<file path="src/rtl/mem_port_arbiter.sv">
// Shares one single-ported memory between the fetch (imem) and MEM-stage (dmem) ports.
// Optional imem fairness is built only when YARC_ARB_FAIRNESS_EN is defined.
module mem_port_arbiter #(
  parameter int unsigned DMEM_BURST_MAX = 4
) (
  input  logic        clk_i,
  input  logic        rstn_i,
  input  logic        imem_req_i,
  input  logic [31:0] imem_addr_i,
  output logic        imem_gnt_o,
  output logic        imem_rvalid_o,
  output logic [31:0] imem_rdata_o,
  input  logic        dmem_req_i,
  input  logic [31:0] dmem_addr_i,
  input  logic [3:0]  dmem_wsel_byte_i,
  input  logic [31:0] dmem_wdata_i,
  output logic        dmem_gnt_o,
  output logic        dmem_rvalid_o,
  output logic [31:0] dmem_rdata_o,
  output logic        mem_req_o,
  output logic [31:0] mem_addr_o,
  output logic [3:0]  mem_wsel_byte_o,
  output logic [31:0] mem_wdata_o,
  input  logic        mem_gnt_i,
  input  logic        mem_rvalid_i,
  input  logic [31:0] mem_rdata_i,
  output logic        busy_o,
  output logic        err_o
);

  // state  | meaning
  // S_IDLE | no access outstanding; winner drives the memory request
  // S_WAIT | one access granted, waiting for mem_rvalid_i
  typedef enum logic {S_IDLE = 1'b0, S_WAIT = 1'b1} state_t;

  state_t state, state_nxt;
  logic   owner_dmem;
  logic   err_q;
  logic   imem_first;
  logic   pick_dmem;
  logic   any_req;
  logic   grant;

`ifdef YARC_ARB_FAIRNESS_EN
  localparam logic [2:0] BURST_MAX = 3'(DMEM_BURST_MAX);
  logic [2:0] burst_cnt;

  assign imem_first = imem_req_i && (burst_cnt == BURST_MAX);

  // Counts dmem grants that overtook a waiting imem request.
  always_ff @(posedge clk_i or negedge rstn_i) begin
    if (!rstn_i)                          burst_cnt <= '0;
    else if (!imem_req_i || imem_gnt_o)   burst_cnt <= '0;
    else if (dmem_gnt_o && burst_cnt != 3'd7) burst_cnt <= burst_cnt + 3'd1;
  end
`else
  logic unused_burst_max;
  assign unused_burst_max = (DMEM_BURST_MAX != 0);
  assign imem_first       = 1'b0;
`endif

  assign any_req   = imem_req_i || dmem_req_i;
  assign pick_dmem = dmem_req_i && !imem_first;
  assign grant     = (state == S_IDLE) && any_req && mem_gnt_i;

  always_ff @(posedge clk_i or negedge rstn_i) begin
    if (!rstn_i) state <= S_IDLE;
    else         state <= state_nxt;
  end

  always_comb begin
    state_nxt = state;
    unique case (state)
      S_IDLE: if (grant)        state_nxt = S_WAIT;
      S_WAIT: if (mem_rvalid_i) state_nxt = S_IDLE;
    endcase
  end

  always_comb begin
    mem_req_o       = 1'b0;
    mem_addr_o      = imem_addr_i;
    mem_wsel_byte_o = 4'b0000;
    mem_wdata_o     = '0;
    imem_gnt_o      = 1'b0;
    dmem_gnt_o      = 1'b0;
    imem_rvalid_o   = 1'b0;
    dmem_rvalid_o   = 1'b0;
    busy_o          = 1'b0;
    if (rstn_i) begin
      unique case (state)
        S_IDLE: begin
          mem_req_o = any_req;
          if (pick_dmem) begin
            mem_addr_o      = dmem_addr_i;
            mem_wsel_byte_o = dmem_wsel_byte_i;
            mem_wdata_o     = dmem_wdata_i;
          end
          imem_gnt_o = grant && !pick_dmem;
          dmem_gnt_o = grant && pick_dmem;
        end
        S_WAIT: begin
          busy_o        = 1'b1;
          imem_rvalid_o = mem_rvalid_i && !owner_dmem;
          dmem_rvalid_o = mem_rvalid_i && owner_dmem;
        end
      endcase
    end
  end

  always_ff @(posedge clk_i or negedge rstn_i) begin
    if (!rstn_i) begin
      owner_dmem <= 1'b0;
      err_q      <= 1'b0;
    end else begin
      if (grant) owner_dmem <= pick_dmem;
      // A response with nothing outstanding means the memory side lost sync.
      if (state == S_IDLE && mem_rvalid_i) err_q <= 1'b1;
    end
  end

  assign err_o        = err_q;
  assign imem_rdata_o = mem_rdata_i;
  assign dmem_rdata_o = mem_rdata_i;

endmodule

</file>
<file path="config.mk">
export PLATFORM = ihp-sg13g2
export DESIGN_NAME = mem_port_arbiter
export DESIGN_NICKNAME = d
export VERILOG_FILES = /design/src/rtl/mem_port_arbiter.sv
export SDC_FILE = /design/constraint.sdc
export NUM_CORES = 1
export LEC_CHECK = 0
export ABC_AREA = 1
export BUFFER_PORTS_ARGS = -buffer_cell sg13g2_buf_2
export CAP_MARGIN = 20
export CORE_ASPECT_RATIO = 1.1
export CORE_UTILIZATION = 25
export DETAILED_ROUTE_END_ITERATION = 7
export GPL_TIMING_DRIVEN = 0
export PLACE_DENSITY = 0.78
export REMOVE_ABC_BUFFERS = 1
export SYNTH_ARGS = -nofsm -noshare
export SYNTH_HDL_FRONTEND = slang
export SYNTH_SLANG_ARGS = --single-unit
</file>
<file path="constraint.sdc">
create_clock -name clk_i -period 0.9 [get_ports clk_i]
set_input_delay 0.045 -clock clk_i [delete_from_list [all_inputs] [get_ports clk_i]]
set_output_delay 0.045 -clock clk_i [all_outputs]
set_load 0.005 [all_outputs]
</file>
==> out/summary.txt, run 1 <==
Die Ht -> 129 microns
Lkg Pwr -> 260 nW
Die width -> 121 microns
N_taps -> 0
Failing checks -> negative setup slack
Number of global-route vias before repair -> 2094
N_diodes -> 0
Largest net degree at the start of global routing -> 9
Pint -> 0.842 mW
Netlist cell types -> 16
Final instance area -> 0.00417 sq mm
Final Setup Violations -> 69
Share of the synthesized area in the top cell type -> 26.0%
Post-DRT Antenna Nets -> 0
Final slew viol count -> 0
Layout Skew -> 0.00118 ns
Largest area contributor in the netlist -> buf_1
Setup WS pre-CTS -> -0.615 ns
Layout cell share with drive strength beyond 1 -> 76.8%
Num ports -> 277
CTS Hold Bufs -> 0
Post-Route WL -> 13100 microns
Pwr/cell area -> 297 mW/mm^2
Max-cap violations -> 0
Startpoint types -> flop
Root buf cell -> buf_4
FP Rows -> 24
Worst skew pair latency -> 0.15 ns
Crit path max fanout -> 8
Clock Pin Slew Worst Setup and Hold Paths -> 0.03 ns
IO Port Bufs -> 180
DR DRC count -> 0
Syn_area_per_cell -> 8.45 sq um
Core area -> 0.00771 sq mm
DP Area -> 0.00321 sq mm
Gr ovfl total -> 0
Layout area overhead -> 107%
Clk sinks -> 3
Synth top cells by count -> buf_1, nand2_1, nor2b_1
Final GP Congestion -> 0.625
Setup CP Type -> flop to output pin
Power, Total -> 1.24 mW
Post-layout min period -> 1.09 ns
Cell Area, Synth -> 0.00201 sq mm
Final period utilization -> 122%
Total CTS buffers -> 3
Initial Utilization -> 26.1%
Yosys warns -> 1
Status -> finished, violations left
Synth Flop Type -> dfrbpq_1
Die area -> 0.0156 sq mm
Unrepaired setup endpoints after global routing -> yes
Fin util -> 54.1%
Initial antenna violation count -> 0
Worst Slack Setup Final -> -0.195 ns
Layout Nets -> 518
Setup crit end kind -> output pin
First-pass GRT wire length -> 17100 microns
Worst Tran Pin Value -> 0.177 ns
Max-fanout violation count -> 0
Slew HR -> 92.9%
Highest Clock Rate -> 913 MHz
Worst Path Arrival -> 1.05 ns
Top post-synthesis cells by area -> buf_1, nand2_1, nor2b_1, nand3_1, dfrbpq_1
Register area share after synthesis -> 7.31%
Clk network pwr share -> 13.8%
Net Sw Frac -> 31.9%
Setup_tns -> -10.98 ns
Sw power -> 0.394 mW
Hold crit path type -> primary input to flop
Gr usage total -> 10.7%
CTS H-tree depth -> 1
Max VDD drop -> 0.00360 V
Via count -> 1939
Register bit total from synthesis -> 3
Routed len/inst -> 34.6 microns
Clk buf depth -> 2
Initial DRC count -> 80
Mapped Cells -> 238
Req. time, crit path -> 0.85 ns
Flop pwr share -> 16.3%
Logic pwr share -> 69.8%
Via-per-instance ratio -> 5.12
CTS tree -> done
Post-detail-place hpwl -> 11600 microns
First-pass iteration count of the detailed router -> 4
Hold Fails Final Rpt -> 0
[critical path, stage by stage (launching register included)]
cell and delay (ns):
dfrbpq_2 0.19, nor2_2 0.10, buf_8 0.10, nand2_2 0.08
buf_2 0.11, buf_8 0.09, buf_16 0.08, nand2_2 0.03
nand2_1 0.04, buf_2 0.08
[path summary, 6_finish.rpt]
check,from,end,slack [ns],cells after the start
worst max-delay path,state,mem_addr_o[23],-0.19,9
worst min-delay path,mem_rvalid_i,state,0.06,2
worst max register to register,state,owner_dmem,0.26,5
worst min register to register,err_o,err_o,0.29,1
max in group asynchronous,rstn_i,err_o,0.78,1
min in group asynchronous,rstn_i,state,0.10,1
[final cells by class]
cell class	instances	area [sq um]
Fill cell	477	3540
Timing Repair Buffer	216	2410
Multi-Input combinational cell	149	1520
Sequential cell	3	149
Clock buffer	3	43.5
Inverter	7	38.1
Clock inverter	1	5.44
[layer usage]
metal / vias up / wire, microns / track usage [%]
Metal5: - / 1120 / 3.66
Metal4: 27 / 132 / 0.124
Metal3: 56 / 6280 / 17.9
Metal2: 900 / 5580 / 20.9
Metal1: 956 / - / -
[per-stage QoR]
step	cells	hold WS, ns
after CTS	377	0.0557
after detailed placement	362	0.0900
after global routing	379	0.0788
final	379	0.0561
after global placement	339	0.0900
after floorplan	159	0.0900
[logic make-up after synthesis]
logic type | after synthesis | share of synthesized area [%]
simple gates | 146 | 59.6
buf+inv | 86 | 31.6
compound gates | 3 | 1.53
flops | 3 | 7.31
[placed cells by master, fill, tap and decap left out, drive strengths merged]
cell type / count
buf: 219
nand2: 72
nor2b: 36
nand3: 32
inv: 8
nor2: 3
dfrbpq: 3
a21oi: 1
and3: 1
nor3: 1
nor4: 1
o21ai: 1
a21o: 1
[power groups by stage]
| stage | registers, mW | clock network [mW] | logic (mW) |
|---|---|---|---|
| floorplan | 0.201 | 0 | 0.203 |
| global placement | 0.203 | 0 | 0.563 |
| detailed placement | 0.203 | 0 | 0.586 |
| CTS | 0.202 | 0.173 | 0.814 |
| global route | 0.204 | 0.179 | 0.923 |
| finish | 0.202 | 0.171 | 0.864 |
[sequential cells by signal, summed over array words and instances (netlist names)]
register    flops
state           1
owner_dmem      1
err_o           1
[timing repair]
item                                    in CTS  in global routing
resized for setup                          112                 36
setup buffers                               14                  2
endpoints found under the setup margin      69                 70
pin swaps                                    1                  3
gates cloned                                 0                  0
hold endpoints to repair                     0                  0
(Power assumes the default switching activity.)
==> run 2: changes to the inputs <==
PLACE_DENSITY = unset   (was 0.78)
PLACE_DENSITY_LB_ADDON = 0.12   (was unset)
==> out/summary.txt, run 2 (synthesis results as in run 1) <==
Layout Skew -> 0.00523 ns
Slew HR -> 92.9%
Status -> finished, violations left
Max-fanout violation count -> 0
Gr ovfl total -> 0
Pwr/cell area -> 297 mW/mm^2
Req. time, crit path -> 0.85 ns
Hold crit path type -> primary input to flop
Die Ht -> 129 microns
DRT Metal2 WL -> 5240 microns
Crit path from -> state
Worst Tran Pin Value -> 0.179 ns
Placed cells -> 363
Metal3 wire len -> 6390 microns
Die width -> 121 microns
Via-per-instance ratio -> 4.99
Lkg Pwr -> 270 nW
Core area -> 0.00771 sq mm
Power, Total -> 1.16 mW
Final slew viol count -> 0
CTS H-tree depth -> 1
Post-detail-place hpwl -> 11500 microns
Initial antenna violation count -> 0
Fillers -> 504
N_taps -> 0
Startpoint types -> flop
Post-Route WL -> 12900 microns
WL Metal4 -> 96 microns
Hold path start -> mem_rvalid_i
Layout area overhead -> 95.2%
Setup crit end kind -> output pin
Final instance area -> 0.00392 sq mm
CP max stage cell -> dfrbpq_2
Max VDD drop -> 0.00302 V
Worst Slack Setup Final -> -0.206 ns
Highest Clock Rate -> 904 MHz
Initial DRC count -> 96
Setup CP Type -> flop to output pin
Hold Slack -> 0.0696 ns
Failing checks -> negative setup slack
Top cell by count, worst path -> nand2_2
CTS tree -> done
Non-Filler Instances -> 377
FF-to-FF End -> owner_dmem
Final period utilization -> 123%
Clk sinks -> 3
Hold Fails Final Rpt -> 0
Post-layout min period -> 1.11 ns
Gr usage total -> 10.8%
First-pass iteration count of the detailed router -> 4
Clk buf depth -> 2
Largest net degree at the start of global routing -> 9
Commonest non-fill, non-tap cell in the layout -> buf_2
Die area -> 0.0156 sq mm
Worst hold path depth -> 2
N_diodes -> 0
FF-to-FF path depth -> 5
Layout Nets -> 516
Max incr delay on CP -> 0.19 ns
Total CTS buffers -> 3
Worst Path Arrival -> 1.06 ns
Via count -> 1881
Most frequent cells in the layout -> buf_2, nand2_1, nand3_1, nand2_2
Max-cap violations -> 0
Hold Path End -> state
DR DRC count -> 0
Initial Utilization -> 26.1%
Num ports -> 277
FF-to-FF setup slack -> 0.25 ns
CP cell instances -> nor2_2 > buf_2 > buf_8 > nand2_2 > buf_8 > buf_16 > buf_16 > nand2_2 > nand2_2 > buf_2
FP Rows -> 24
Setup WS pre-CTS -> -0.530 ns
IO Port Bufs -> 180
Routed len/inst -> 34.3 microns
Final Setup Violations -> 69
Post-DRT Antenna Nets -> 0
Crit path max fanout -> 8
R2r startpoint -> state
Clock Pin Slew Worst Setup and Hold Paths -> 0.03 ns
Root buf cell -> buf_4
Number of global-route vias before repair -> 2047
Worst skew pair latency -> 0.16 ns
Layout cell share with drive strength beyond 1 -> 67.1%
DP Area -> 0.00322 sq mm
Final GP Congestion -> 0.631
Unrepaired setup endpoints after global routing -> yes
First-pass GRT wire length -> 16800 microns
[run 2: cell count changes in the layout (fill, tap and decap cells not counted), sizes merged]
cell  before  now
buf      219  217
[run 2: metal layers]
layer / share of wire, % / vias to the layer above / global-route usage [%]
Metal1: - / 952 / -
Metal2: 41 / 843 / 19.1
Metal3: 49 / 40 / 19.3
Metal4: 0.74 / 46 / 0.155
Metal5: 9.2 / - / 3.83
[run 2: what timing repair did]
item / in CTS / in global routing
setup buffers: 8 / 4
resized for setup: 56 / 45
pin swaps: 1 / 2
hold buffers: 0 / 0
endpoints found under the setup margin: 69 / 70
[run 2: layout make-up]
cell class / count / area (sq um) / area share, %
Timing Repair Buffer: 214 / 2290 / 58.3
Multi-Input combinational cell: 149 / 1400 / 35.6
Sequential cell: 3 / 149 / 3.79
Clock buffer: 3 / 43.5 / 1.11
Inverter: 7 / 38.1 / 0.971
Clock inverter: 1 / 5.44 / 0.139
[run 2: report_power, final]
part	switching [mW]	internal, mW
clock	0.0526	0.124
combinational	0.309	0.476
sequential	0.00694	0.195
[run 2: through the flow]
stage / TNS (ns) / utilization, %
3_3_place_gp: -126.12 / 39.5
3_5_place_dp: -24.68 / 41.8
4_1_cts: -10.38 / 47.8
2_1_floorplan: -61.42 / -
5_1_grt: -16.01 / 50.9
6_report: -10.98 / 50.9
[run 2: worst max-delay path by stage]
stage	endpoint	cells past startpoint
after floorplan	mem_addr_o[0]	4
after global placement	mem_wdata_o[1]	4
after detailed placement	mem_wdata_o[18]	9
after CTS	mem_addr_o[15]	10
after global routing	mem_addr_o[4]	10
final	mem_addr_o[4]	10
[run 2: critical path: cells and delay by family (launching register included)]
| kind | cells | cell delay, ns |
|---|---|---|
| buf+inv | 6 | 0.51 |
| simple gates | 4 | 0.20 |
| flops | 1 | 0.19 |
